<file path="src/rtl/traffic_lanes_if.sv">
// rtl/traffic_lanes_if.sv - control, query and pixel bundle for traffic_lanes
interface traffic_lanes_if #(
  parameter int WIDTH = 16,
  parameter int LANES = 4,
  parameter int DIV_W = 8
);
  logic                       enable;
  logic                       seed_load;
  logic [15:0]                seed;
  logic [LANES-1:0]           lane_dir;
  logic [LANES*DIV_W-1:0]     lane_period;
  logic [4:0]                 density;
  logic [2:0]                 frog_lane;
  logic [$clog2(WIDTH)-1:0]   frog_col;
  logic [LANES*WIDTH-1:0]     pixels;
  logic [LANES-1:0]           lane_step;
  logic                       hit;

  modport master (
    output enable, seed_load, seed, lane_dir, lane_period, density, frog_lane, frog_col,
    input  pixels, lane_step, hit
  );

  modport slave (
    input  enable, seed_load, seed, lane_dir, lane_period, density, frog_lane, frog_col,
    output pixels, lane_step, hit
  );
endinterface

</file>
<file path="src/rtl/traffic_lanes.sv">
// rtl/traffic_lanes.sv - LFSR-spawned scrolling car lanes; TRAFFIC_HIT_EN enables the cell query
module traffic_lanes #(
  parameter int WIDTH   = 16,
  parameter int LANES   = 4,
  parameter int DIV_W   = 8,
  parameter int MIN_GAP = 2
) (
  input  logic            clock,
  input  logic            reset,
  traffic_lanes_if.slave  bus
);
  localparam int GAP_W = $clog2(MIN_GAP + 2);
  localparam logic [GAP_W-1:0] GAP_SAT = GAP_W'(MIN_GAP);
  localparam logic [15:0] LFSR_INIT = 16'hACE1;

  logic [15:0]            lfsr_q, lfsr_d;
  logic [LANES*WIDTH-1:0] pixels_q, pixels_d;
  logic [LANES-1:0]       lane_step_q, lane_step_d;
  logic [DIV_W-1:0]       cnt_q [LANES];
  logic [DIV_W-1:0]       cnt_d [LANES];
  logic [GAP_W-1:0]       gap_q [LANES];
  logic [GAP_W-1:0]       gap_d [LANES];
  logic                   hit_q, hit_d;

  always_comb begin
    logic [DIV_W-1:0] period;
    logic [WIDTH-1:0] lane;
    logic             spawn;
    logic             ins;
    lfsr_d      = lfsr_q;
    pixels_d    = pixels_q;
    lane_step_d = '0;
    cnt_d       = cnt_q;
    gap_d       = gap_q;
    period      = '0;
    lane        = '0;
    spawn       = 1'b0;
    ins         = 1'b0;

    if (bus.seed_load) begin
      lfsr_d = (bus.seed == 16'h0) ? LFSR_INIT : bus.seed;
    end else if (bus.enable) begin
      lfsr_d = {1'b0, lfsr_q[15:1]} ^ (lfsr_q[0] ? 16'hB400 : 16'h0000);
    end

    if (bus.enable) begin
      for (int i = 0; i < LANES; i++) begin
        period = bus.lane_period[i*DIV_W +: DIV_W];
        lane   = pixels_q[i*WIDTH +: WIDTH];
        // ">=" lets a counter stranded above a freshly lowered period wrap at once
        if (cnt_q[i] >= period) begin
          cnt_d[i]       = '0;
          lane_step_d[i] = 1'b1;
          spawn          = ({1'b0, lfsr_q[4*(i%4) +: 4]} < bus.density);
          ins            = spawn && (gap_q[i] >= GAP_SAT);
          if (ins)
            gap_d[i] = '0;
          else if (gap_q[i] >= GAP_SAT)
            gap_d[i] = GAP_SAT;
          else
            gap_d[i] = gap_q[i] + 1'b1;
          pixels_d[i*WIDTH +: WIDTH] = bus.lane_dir[i] ? {ins, lane[WIDTH-1:1]}
                                                       : {lane[WIDTH-2:0], ins};
        end else begin
          cnt_d[i] = cnt_q[i] + 1'b1;
        end
      end
    end
  end

`ifdef TRAFFIC_HIT_EN
  always_comb begin
    hit_d = 1'b0;
    for (int l = 0; l < LANES; l++) begin
      for (int c = 0; c < WIDTH; c++) begin
        if ((int'(bus.frog_lane) == l) && (int'(bus.frog_col) == c))
          hit_d = pixels_q[l*WIDTH + c];
      end
    end
  end
`else
  logic unused_frog;
  assign unused_frog = ^{bus.frog_lane, bus.frog_col};
  assign hit_d = 1'b0;
`endif

  always_ff @(posedge clock) begin
    if (reset) begin
      lfsr_q      <= LFSR_INIT;
      pixels_q    <= '0;
      lane_step_q <= '0;
      hit_q       <= 1'b0;
      for (int i = 0; i < LANES; i++) begin
        cnt_q[i] <= '0;
        gap_q[i] <= GAP_SAT;
      end
    end else begin
      lfsr_q      <= lfsr_d;
      pixels_q    <= pixels_d;
      lane_step_q <= lane_step_d;
      hit_q       <= hit_d;
      for (int i = 0; i < LANES; i++) begin
        cnt_q[i] <= cnt_d[i];
        gap_q[i] <= gap_d[i];
      end
    end
  end

  assign bus.pixels    = pixels_q;
  assign bus.lane_step = lane_step_q;
  assign bus.hit       = hit_q;
endmodule

</file>
<file path="src/flat_wrapper.sv">
// flat-port wrapper written by rule: the top's interface ports become plain ports
module traffic_lanes_flat 
#(
  parameter int WIDTH   = 16,
  parameter int LANES   = 4,
  parameter int DIV_W   = 8,
  parameter int MIN_GAP = 2
)
  (clock, reset, bus_enable, bus_seed_load, bus_seed, bus_lane_dir, bus_lane_period, bus_density, bus_frog_lane, bus_frog_col, bus_pixels, bus_lane_step, bus_hit);
  traffic_lanes_if #(.WIDTH(WIDTH), .LANES(LANES), .DIV_W(DIV_W)) bus_i ();
  input  logic clock;
  input  logic reset;
  input wire logic [$bits(bus_i.enable)-1:0] bus_enable;
  input wire logic [$bits(bus_i.seed_load)-1:0] bus_seed_load;
  input wire logic [$bits(bus_i.seed)-1:0] bus_seed;
  input wire logic [$bits(bus_i.lane_dir)-1:0] bus_lane_dir;
  input wire logic [$bits(bus_i.lane_period)-1:0] bus_lane_period;
  input wire logic [$bits(bus_i.density)-1:0] bus_density;
  input wire logic [$bits(bus_i.frog_lane)-1:0] bus_frog_lane;
  input wire logic [$bits(bus_i.frog_col)-1:0] bus_frog_col;
  output wire logic [$bits(bus_i.pixels)-1:0] bus_pixels;
  output wire logic [$bits(bus_i.lane_step)-1:0] bus_lane_step;
  output wire logic [$bits(bus_i.hit)-1:0] bus_hit;
  assign bus_i.enable = bus_enable;
  assign bus_i.seed_load = bus_seed_load;
  assign bus_i.seed = bus_seed;
  assign bus_i.lane_dir = bus_lane_dir;
  assign bus_i.lane_period = bus_lane_period;
  assign bus_i.density = bus_density;
  assign bus_i.frog_lane = bus_frog_lane;
  assign bus_i.frog_col = bus_frog_col;
  assign bus_pixels = bus_i.pixels;
  assign bus_lane_step = bus_i.lane_step;
  assign bus_hit = bus_i.hit;
  traffic_lanes #(.WIDTH(WIDTH), .LANES(LANES), .DIV_W(DIV_W), .MIN_GAP(MIN_GAP)) u_core (.clock(clock), .reset(reset), .bus(bus_i));
endmodule
</file>
<file path="config.mk">
export PLATFORM = asap7
export DESIGN_NAME = traffic_lanes_flat
export DESIGN_NICKNAME = d
export VERILOG_FILES = /design/src/rtl/traffic_lanes_if.sv /design/src/rtl/traffic_lanes.sv /design/src/flat_wrapper.sv
export SDC_FILE = /design/constraint.sdc
export NUM_CORES = 1
export LEC_CHECK = 0
export ABC_CLOCK_PERIOD_IN_PS = 300
export BUFFER_PORTS_ARGS = -buffer_cell BUFx4_ASAP7_75t_R
export CAP_MARGIN = 20
export CELL_PAD_IN_SITES_DETAIL_PLACEMENT = 0
export CELL_PAD_IN_SITES_GLOBAL_PLACEMENT = 2
export CORE_MARGIN = 2
export CORE_UTILIZATION = 35
export CORNER = BC
export DETAILED_ROUTE_END_ITERATION = 8
export GPL_TIMING_DRIVEN = 0
export PLACE_DENSITY_LB_ADDON = 0.05
export SETUP_SLACK_MARGIN = 20.0
export SLEW_MARGIN = 20
export SYNTH_ARGS = -nofsm -noshare
export SYNTH_HDL_FRONTEND = slang
export SYNTH_SLANG_ARGS = --single-unit
</file>
<file path="constraint.sdc">
# times in ps, capacitances in fF
create_clock -name clock -period 300 [get_ports clock]
set_clock_uncertainty 20 [all_clocks]
set_input_delay 30 -clock clock [delete_from_list [all_inputs] [get_ports clock]]
set_output_delay 30 -clock clock [all_outputs]
set_load 1 [all_outputs]
</file>
# After elaboration in Yosys (flattened, before gate mapping)

Cells that the tools add are included.

Flip-flop bits (word level): 124
Bits of input ports: 68
Output and inout port bits: 69
Logic and storage cells: 71

$add $sub $neg: 8
Order comparisons: 12
Muxes and demuxes: 24
Bitwise operators: 2
Reductions and logical operators: 11

Operators by type and width:

| cell                  | count |
|---|---|
| $mux W16              | 8 |
| $add A8 B1 Y8 const B | 4 |
| $ge A8 B8 Y1          | 4 |
| $mux W8               | 4 |
| $lt A4 B5 Y1          | 4 |
| $logic_not A16 Y1     | 1 |
| $mux W2               | 8 |
| $xor A15 B16 Y16      | 1 |
| $add A2 B1 Y2 const B | 4 |
| $ge A2 B2 Y1 const B  | 4 |
| $reduce_and A2 Y1     | 4 |
| $logic_and A1 B1 Y1   | 4 |
| $mux W1               | 4 |
| $reduce_bool A2 Y1    | 1 |
| $reduce_or A2 Y1      | 1 |
| $not A1 Y1            | 1 |

# Logic depth before layout (Yosys ltp)

Gate-level depths: netlist (run 1).

Word-level depth: 4
Depth in mapped cells: 8
Mapped depth without buffers: 6

# Least setup slack after synthesis (run 1)

OpenSTA, ideal clock, no wires.

Path type: register -> register
Start point: register u_core.cnt_q[6] (netlist name)
End point: register u_core.pixels_q[48] (netlist: u_core.bus.pixels[48])
Setup time: 15.2 ps
Arrival: 192.8 ps
Data required time: 264.8 ps
Slack: 72.0 ps
Stages on the path, launching flop included: 8
Path buffers: 1
Clock period less this slack: 228.0 ps
Path through: DFFHQNx1 > XNOR2x1 > OR3x1 > OR4x1 > OA22x2 > BUFx3 > NAND2x1 > OA211x2

Longest elaborated chain between the ends: 2

Ends and longest elaborated chain:

| what                             | RTL line             | source |
|---|---|---|
| start: declaration               | traffic_lanes.sv:19  | `logic [DIV_W-1:0] cnt_q [LANES];` |
| start signal: indexed assignment | traffic_lanes.sv:103 | `cnt_q[i] <= cnt_d[i];` |
| $ge A8 B8 Y1                     | traffic_lanes.sv:51  | `if (cnt_q[i] >= period) begin` |
| $reduce_and A2 Y1 (no line)      | -                    |  |
| end signal: assignment           | traffic_lanes.sv:99  | `pixels_q <= pixels_d;` |
| end: declaration                 | traffic_lanes.sv:17  | `logic [LANES*WIDTH-1:0] pixels_q, pixels_d;` |

No other way between the ends.
A chain may end at the register's enable or synchronous reset.

# Worst setup path in the final report (run 1)

Start point: register u_core.cnt_q[6] (netlist name)
End point: register u_core.pixels_q[49] (netlist: u_core.bus.pixels[49])

Same word-level chain as after synthesis.

==> flow_summary.ini, run 1 <==
[floorplan]
rows = 61
die-area_sq_um = 433.4
core_area_sq_um = 275.7
floorplan.initialDensity = 0.3591
pin_count = 137
die_h_microns = 20.82
dieWidth_microns = 20.82

[route]
wl_mm = 2.486
vias = 7838
wl_m2_mm = 1.045
first_iter_violations = 230
post_drt_wl_per_cell_microns = 2.156
dr.pass1.iters = 4
drc = 0
ant_nets = 0
wl_m4_microns = 194
m3_length_mm = 1.171
via_per_inst = 6.798

[timing]
worst_slack_ps = 60.94
tightestPinTransition_ps = 47.07
finalMaxSlewViolations = 0
report.final.setup_viol = 0
relSlewSlack = 0.8529
fin_setup_tns_ps = 0
final.period_utilization = 0.7969
period_minus_slack_ps = 239.1
fmax_ghz = 4.183
rsz0062_at_grt = no
hold_slack_ps = 1.673
finalHoldViolations = 0

[setup_path]
start_kind = register
worstPathArrival_ps = 272
worstSetupPathType = reg -> reg
critPathMaxFanout = 10
worst_r2r_path_depth = 7
endpoint_kind = register
crit_required_ps = 333

[yosys]
ys_types = 29
synth_ff_type = DFFHQNx1
syn-instance-count = 802
yosysWarnings = 1
synth_area_sq_um = 99.00
ys_ff_latch = 124
synth_area_per_cell_sq_um = 0.1234
yosysSeqAreaShare = 0.3652
synth_fp_nets = 870
async_flop_share = 0

[global_routing]
overflow = 0
grt_pass1_vias = 7468
grt_max_degree = 17
grt_usage = 0.06909
grt_pass1_wl_mm = 3.910

[place]
portBuffers = 127
gp_congestion = 0.5489
dpl_worst_slack_ps = 52.66
place_hpwl_mm = 1.890

[pwr]
combPwrFrac = 0.115
peakVddDrop_mv = 4.220
power.share.clock = 0.484
p_int_uw = 1236
pwr-share-seq = 0.401
switching_share = 0.2396
switching_power_uw = 389.3
p_leak_uw = 0.08774
p_per_area_mw_per_mm2 = 12850

[layout]
layout_commonest_cell = BUFx4
drive_gt1_frac = 0.4394
fill_cells = 1470
fin_nets = 1086
syn2layout_area_growth_pct = 27.75
final_cell_mix = BUFx4, DFFHQNx1, BUFx2, NAND2x1, INVx1
antenna_cells = 0

[clock_tree]
cts_root_buf = BUFx4
clock_sinks = 124
insertion_delay_ps = 62
htreeDepth = 4
tritoncts = done
postCtsHoldBufs = 68
cts.repair.resized = 0
clkSlewWorstSetupHoldPaths_ps = 12
numCtsBuffers = 17
cts_buffer_depth = 2
postCtsSetupBuffers = 0

[status]
status = finished clean

[run]
drv_cap = 0

[hold_path]
hold_path_class = in -> reg
holdPathStages = 5
path summary, 6_finish.rpt:
path	endpoint	slack (ps)	from
max	u_core.bus.pixels[49]	61	u_core.cnt_q[6]
max reg2reg	u_core.bus.pixels[49]	61	u_core.cnt_q[6]
min reg2reg	u_core.gap_q[3]	26	u_core.gap_q[2]
min	u_core.lfsr_q[1]	2	bus_seed[1]
critical path: stages, from the launching register on:
cell	delay, ps
DFFHQNx1	52
XNOR2x1	21
OR3x1	25
OR4x1	27
OA22x2	24
BUFx3	24
NAND2x1	11
OA211x2	21
cells in the mapped netlist, types with 12 or more instances:
master | number | share of area
OAI21x1 | 15 | 0.018
OR2x2 | 16 | 0.014
OA211x2 | 84 | 0.099
XOR2x2 | 13 | 0.021
AO21x1 | 76 | 0.067
NAND2x1 | 100 | 0.088
AO22x1 | 13 | 0.017
NOR2x1 | 61 | 0.054
OR3x1 | 30 | 0.027
OA21x2 | 12 | 0.012
AND2x2 | 17 | 0.015
INVx1 | 92 | 0.041
OA22x2 | 13 | 0.019
DFFHQNx1 | 124 | 0.37
BUFx2 | 40 | 0.029
AND3x1 | 38 | 0.034
metal layers:
layer	GRT usage	part of all wire	up-vias
M4	0.02443	0.078	81
M5	0.01592	0.030	2
M3	0.1357	0.47	390
M7	0	0	-
M2	0.1602	0.42	4212
M6	0	0	0
M1	-	-	3153
power by group through the flow:
stage | Sequential (uW) | Clock, uW | Combinational (uW)
detailed placement | 672 | 0 | 168
floorplan | 670 | 0 | 114
finish | 652 | 787 | 186
global route | 653 | 818 | 195
CTS | 653 | 798 | 187
global placement | 671 | 0 | 167
kinds of logic after synthesis:
group / Yosys count / synth area share
simple gates: 273 / 0.2432
other cells: 1 / 0.0004418
xor+xnor: 27 / 0.04462
buf+inv: 141 / 0.08218
flops: 124 / 0.3652
compound gates: 228 / 0.2538
fa+ha+maj: 8 / 0.01060
state kept, by name, summed over array words and instances (netlist names):
signal / flops
u_core.gap_q: 8
u_core.cnt_q: 32
u_core.bus.lane_step: 4
u_core.bus.pixels: 64
u_core.lfsr_q: 16
area by class of cell:
type                    instances  area, sq um  area share
inverters                      92        4.024     0.03182
multi-input cells             536        54.66      0.4322
flip-flops and latches        124        36.16      0.2859
repair buffers                197        18.06      0.1428
clock buffers                  23        5.030     0.03977
clock inverters                 9       0.8165    0.006456
plain buffers                  49        4.112     0.03251
tie cells                       1      0.04374   0.0003459
well taps                     122        3.558     0.02813
per-stage QoR:
stage	instance area, sq um	util	power [uW]	std cells
finish	126.5	0.4587	1625	1153
CTS	126.3	0.4582	1638	1151
global placement	115.5	0.4190	838.0	1051
global route	126.5	0.4587	1666	1153
floorplan	99.00	-	784.1	802
detailed placement	115.5	0.4190	839.3	1051
Power figures use the tool's default switching activity.
==> inputs of run 2 (changes only) <==
--- a/config.mk
+++ b/config.mk
@@ -5,7 +5,7 @@
 export SDC_FILE = /design/constraint.sdc
 export NUM_CORES = 1
 export LEC_CHECK = 0
-export ABC_CLOCK_PERIOD_IN_PS = 300
+export ABC_CLOCK_PERIOD_IN_PS = 230
 export BUFFER_PORTS_ARGS = -buffer_cell BUFx4_ASAP7_75t_R
 export CAP_MARGIN = 20
 export CELL_PAD_IN_SITES_DETAIL_PLACEMENT = 0
==> constraint.sdc (replaced) <==
# times in ps, capacitances in fF
create_clock -name clock -period 230 [get_ports clock]
set_clock_uncertainty 20 [all_clocks]
set_input_delay 23 -clock clock [delete_from_list [all_inputs] [get_ports clock]]
set_output_delay 23 -clock clock [all_outputs]
set_load 1 [all_outputs]
==> run 2 against run 1 <==
Clock power up 24%. Power rose by 29%. Register-to-register slack lost 59 ps. Clock-buffer cell count rose by 2. Non-clock buffer count up 63. Final area grew 6.1%. Core utilization grew 2.8 points. Sequential power rose by 30%. Final cell count rose by 5.5%. Via count increased by 3.8%. Combinational power up 42%. Largest cell class unchanged.
==> flow_summary.ini, run 2 (synthesis results as in run 1) <==
[setup_path]
worstSetupPathType = reg -> reg
critPathMaxFanout = 6
crit_required_ps = 259
worstPathArrival_ps = 256
start_kind = register
endpoint_kind = register

[floorplan]
die-area_sq_um = 433.4
core_area_sq_um = 275.7
dieWidth_microns = 20.82
pin_count = 137
floorplan.initialDensity = 0.3591
die_h_microns = 20.82
rows = 61

[pwr]
peakVddDrop_mv = 5.238
p_per_area_mw_per_mm2 = 15590
p_leak_uw = 0.1003
power_uw = 2092

[clock_tree]
clock_sinks = 124
cts_buffer_depth = 2
clkSlewWorstSetupHoldPaths_ps = 13
cts_root_buf = BUFx4
tritoncts = done
insertion_delay_ps = 63
numCtsBuffers = 17
htreeDepth = 4

[layout]
fill_cells = 1466
stdcell_area_sq_um = 134.2
drive_gt1_frac = 0.5027
layout_commonest_cell = BUFx4
regArea_sq_um = 36.32
syn2layout_area_growth_pct = 35.60
largest_reg_flops = 64
fin_nets = 1149
antenna_cells = 0
final_cell_mix = BUFx4, BUFx2, DFFHQNx1, INVx1, OA211x2
multi_input_area_sq_um = 56.13

[timing]
worst_slack_ps = 2.401
fin_setup_tns_ps = 0
report.final.setup_viol = 0
fmax_ghz = 4.394
finalMaxSlewViolations = 0
relSlewSlack = 0.8423
finalHoldViolations = 0
period_minus_slack_ps = 227.6
rsz0062_at_grt = yes
final.period_utilization = 0.9896
tightestPinTransition_ps = 50.46

[route]
post_drt_wl_per_cell_microns = 2.146
via_per_inst = 6.692
first_iter_violations = 144
wl_m4_microns = 203
drc = 0
wl_m2_mm = 1.054
vias = 8137
wl_mm = 2.609
m3_length_mm = 1.257
ant_nets = 0
dr.pass1.iters = 4

[status]
status = finished clean

[global_routing]
grt_pass1_vias = 7850
overflow = 0
grt_usage = 0.07233
grt_pass1_wl_mm = 4.071
grt_max_degree = 17

[place]
portBuffers = 127
dpl_worst_slack_ps = -8.888
place_hpwl_mm = 1.896
place_area_sq_um = 115.9
gp_congestion = 0.5382

[hold_path]
hold_path_class = in -> reg

[run]
drv_cap = 0
==> run 2: cell count changes in the layout (fill, tap and decap cells not counted), moves of 11 or more <==
cell,change
DFFHQNx2,+11
NAND2x2,+18
BUFx6f,+12
NAND2x1,-18
DFFHQNx1,-11
BUFx3,+36
BUFx2,+14
==> run 2: path summary, 6_finish.rpt <==
kind	start	end	slack, ps	cells after the start
worst min register to register	u_core.gap_q[0]	u_core.gap_q[1]	27	2
worst min-delay path	bus_enable	u_core.cnt_q[3]	3	5
worst max-delay path	u_core.cnt_q[14]	u_core.gap_q[2]	2	7
worst max register to register	u_core.cnt_q[14]	u_core.gap_q[2]	2	7
==> run 2: area by class of cell <==
| class | count | share of cell area |
|---|---|---|
| multi-input combinational | 536 | 0.4182 |
| sequential | 124 | 0.2706 |
| timing repair buffer | 260 | 0.1795 |
| clock buffer | 25 | 0.03693 |
| buffer | 49 | 0.03378 |
| inverter | 92 | 0.02998 |
| tap | 122 | 0.02650 |
| clock inverter | 7 | 0.004236 |
| tie | 1 | 0.0003258 |
==> run 2: timing repair <==
| action | CTS | global route |
|---|---|---|
| resized for setup | 34 | 35 |
| endpoints found under the hold margin | 36 | 0 |
| pin swaps | 60 | 30 |
| cloned | 7 | 2 |
| setup buffers | 25 | 13 |
| hold buffers | 86 | 0 |
| endpoints found under the setup margin | 104 | 106 |
==> run 2: per-stage QoR <==
stage / std cells / hold WS, ps / utilization
global route: 1216 / 2.698 / 0.4869
finish: 1216 / 3.225 / 0.4869
floorplan: 802 / 13.71 / -
global placement: 1051 / 27.02 / 0.4204
CTS: 1201 / 1.543 / 0.4760
detailed placement: 1051 / 27.31 / 0.4204
==> run 2: report_power, final <==
part / switching, uW / leakage, uW / internal (uW) / total [uW]
Clock: 362 / 0.00512 / 617 / 979
Sequential: 16.0 / 0.0205 / 834 / 850
Combinational: 109 / 0.0747 / 154 / 264
==> run 2: routing by layer <==
metal | GRT usage | part of all wire | vias to the layer above
M6 | 0 | 0 | 0
M7 | 0 | 0 | -
M4 | 0.02425 | 0.078 | 76
M1 | - | - | 3278
M2 | 0.1599 | 0.40 | 4415
M5 | 0.02045 | 0.036 | 0
M3 | 0.1466 | 0.48 | 368
==> run 2: critical path, stage by stage, from the launching register on <==
cell	delay (ps)
DFFHQNx2	47
XNOR2x1	18
OR3x1	24
OR4x1	27
OA22x2	29
BUFx6f	19
OR3x1	23
AOI21x1	8
==> inputs of run 3 (changes only) <==
--- a/config.mk
+++ b/config.mk
@@ -14,8 +14,7 @@
 export CORE_UTILIZATION = 35
 export CORNER = BC
 export DETAILED_ROUTE_END_ITERATION = 8
-export GPL_TIMING_DRIVEN = 0
-export PLACE_DENSITY_LB_ADDON = 0.05
+export PLACE_DENSITY_LB_ADDON = 0.1
 export SETUP_SLACK_MARGIN = 20.0
 export SLEW_MARGIN = 20
 export SYNTH_ARGS = -nofsm -noshare
==> run 3 against run 2 <==
Fmax up 1.7%. Setup slack better by 3.8 ps. Combinational power down 2%. Via count down 2.0%. Sequential power about the same. Die area unchanged. Final area down 1.4%. Sequential share of layout area up 0.29 points. Power up 0.32%. Flip-flop and latch count unchanged. First-iteration DRC count up 2.1%. Worst hold slack worse by 0.58 ps. Critical endpoint is now u_core.bus.pixels[48]. Largest cell class unchanged. Largest power group unchanged.
==> flow_summary.ini, run 3 (synthesis results as in run 1) <==
[status]
status = finished clean

[pwr]
p_leak_uw = 0.09826
peakVddDrop_mv = 6.455
p_per_area_mw_per_mm2 = 15860

[timing]
fmax_ghz = 4.469
worst_slack_ps = 6.233
finalHoldViolations = 0
fin_setup_tns_ps = 0
tightestPinTransition_ps = 64.74
report.final.setup_viol = 0
rsz0062_at_grt = yes
finalMaxSlewViolations = 0
period_minus_slack_ps = 223.8
relSlewSlack = 0.7977
final.period_utilization = 0.9729

[floorplan]
core_area_sq_um = 275.7
pin_count = 137
die-area_sq_um = 433.4
floorplan.initialDensity = 0.3591
dieWidth_microns = 20.82
die_h_microns = 20.82
rows = 61

[clock_tree]
cts_root_buf = BUFx4
insertion_delay_ps = 62
tritoncts = done
htreeDepth = 4
clkSlewWorstSetupHoldPaths_ps = 11
cts_buffer_depth = 2
clock_sinks = 124
numCtsBuffers = 17

[layout]
syn2layout_area_growth_pct = 33.71
fill_cells = 1479
layout_commonest_cell = BUFx4
largest_reg_flops = 64
antenna_cells = 0
fin_nets = 1139
final_cell_mix = BUFx4, DFFHQNx1, BUFx2, NAND2x1, INVx1
drive_gt1_frac = 0.4723

[route]
wl_mm = 2.427
ant_nets = 0
via_per_inst = 6.609
first_iter_violations = 147
vias = 7971
post_drt_wl_per_cell_microns = 2.012
drc = 0
dr.pass1.iters = 4

[setup_path]
crit_required_ps = 263
worstPathArrival_ps = 257
worstSetupPathType = reg -> reg
start_kind = register
endpoint_kind = register
critPathMaxFanout = 13

[run]
drv_cap = 0

[global_routing]
grt_pass1_wl_mm = 3.833
grt_usage = 0.06714
grt_max_degree = 32
overflow = 0
grt_pass1_vias = 7745

[place]
dpl_worst_slack_ps = 1.898
portBuffers = 128
place_hpwl_mm = 1.682
gp_congestion = 0.5363

[hold_path]
hold_path_class = in -> reg
==> run 3: critical path: stages, from the launching register on <==
cell and delay [ps]:
DFFHQNx2 45, XNOR2x1 17, OR3x1 25, OR4x1 27, OA22x2 27, BUFx6f 20, NAND2x1 9, OA211x2 20
==> run 3: metal layers <==
layer | part of all wire | global-route usage | wire length [microns] | vias up
M2 | 0.38 | 0.1419 | 932 | 4271
M5 | 0.035 | 0.01795 | 85 | 4
M3 | 0.49 | 0.1384 | 1194 | 342
M4 | 0.088 | 0.02801 | 214 | 93
M7 | 0 | 0 | 0 | -
M1 | - | - | - | 3261
M6 | 0 | 0 | 0 | 0
==> run 3: power breakdown <==
group / leakage [uW] / internal [uW] / switching, uW
clock: 0.00521 / 631 / 360
combinational: 0.0729 / 153 / 108
sequential: 0.0202 / 833 / 14.4
==> run 3: repair_timing <==
item | CTS | global route
resized for setup | 19 | 6
endpoints found under the setup margin | 96 | 100
pin swaps | 23 | 25
gates cloned | 10 | 1
hold endpoints to repair | 99 | 0
hold buffers | 97 | 0
setup buffers | 7 | 6
==> run 3: layout make-up <==
class	count	area, sq um	share of cell area
timing repair buffer	299	27.82	0.2102
multi-input combinational	536	55.08	0.4161
inverter	92	4.039	0.03051
clock buffer	25	5.088	0.03844
tap	122	3.558	0.02688
clock inverter	7	0.5395	0.004075
sequential	124	36.20	0.2735
tie	1	0.04374	0.0003304
==> run 3: final timing paths <==
path	from	endpoint	slack, ps	cells past startpoint
max	u_core.cnt_q[6]	u_core.bus.pixels[48]	6	7
min reg2reg	u_core.cnt_q[11]	u_core.cnt_q[11]	28	2
min	bus_seed_load	u_core.lfsr_q[6]	3	4
max reg2reg	u_core.cnt_q[6]	u_core.bus.pixels[48]	6	7
==> run 3: stage by stage <==
step	util	hold slack, ps	total power [uW]	cell area [sq um]	std cells
finish	0.4801	2.649	2099	132.4	1206
global route	0.4801	1.282	2150	132.4	1206
CTS	0.4769	0.1756	2113	131.5	1199
detailed placement	0.4237	27.74	1094	116.8	1053
global placement	0.4237	26.81	1092	116.8	1053
floorplan	-	13.71	1024	99.39	802
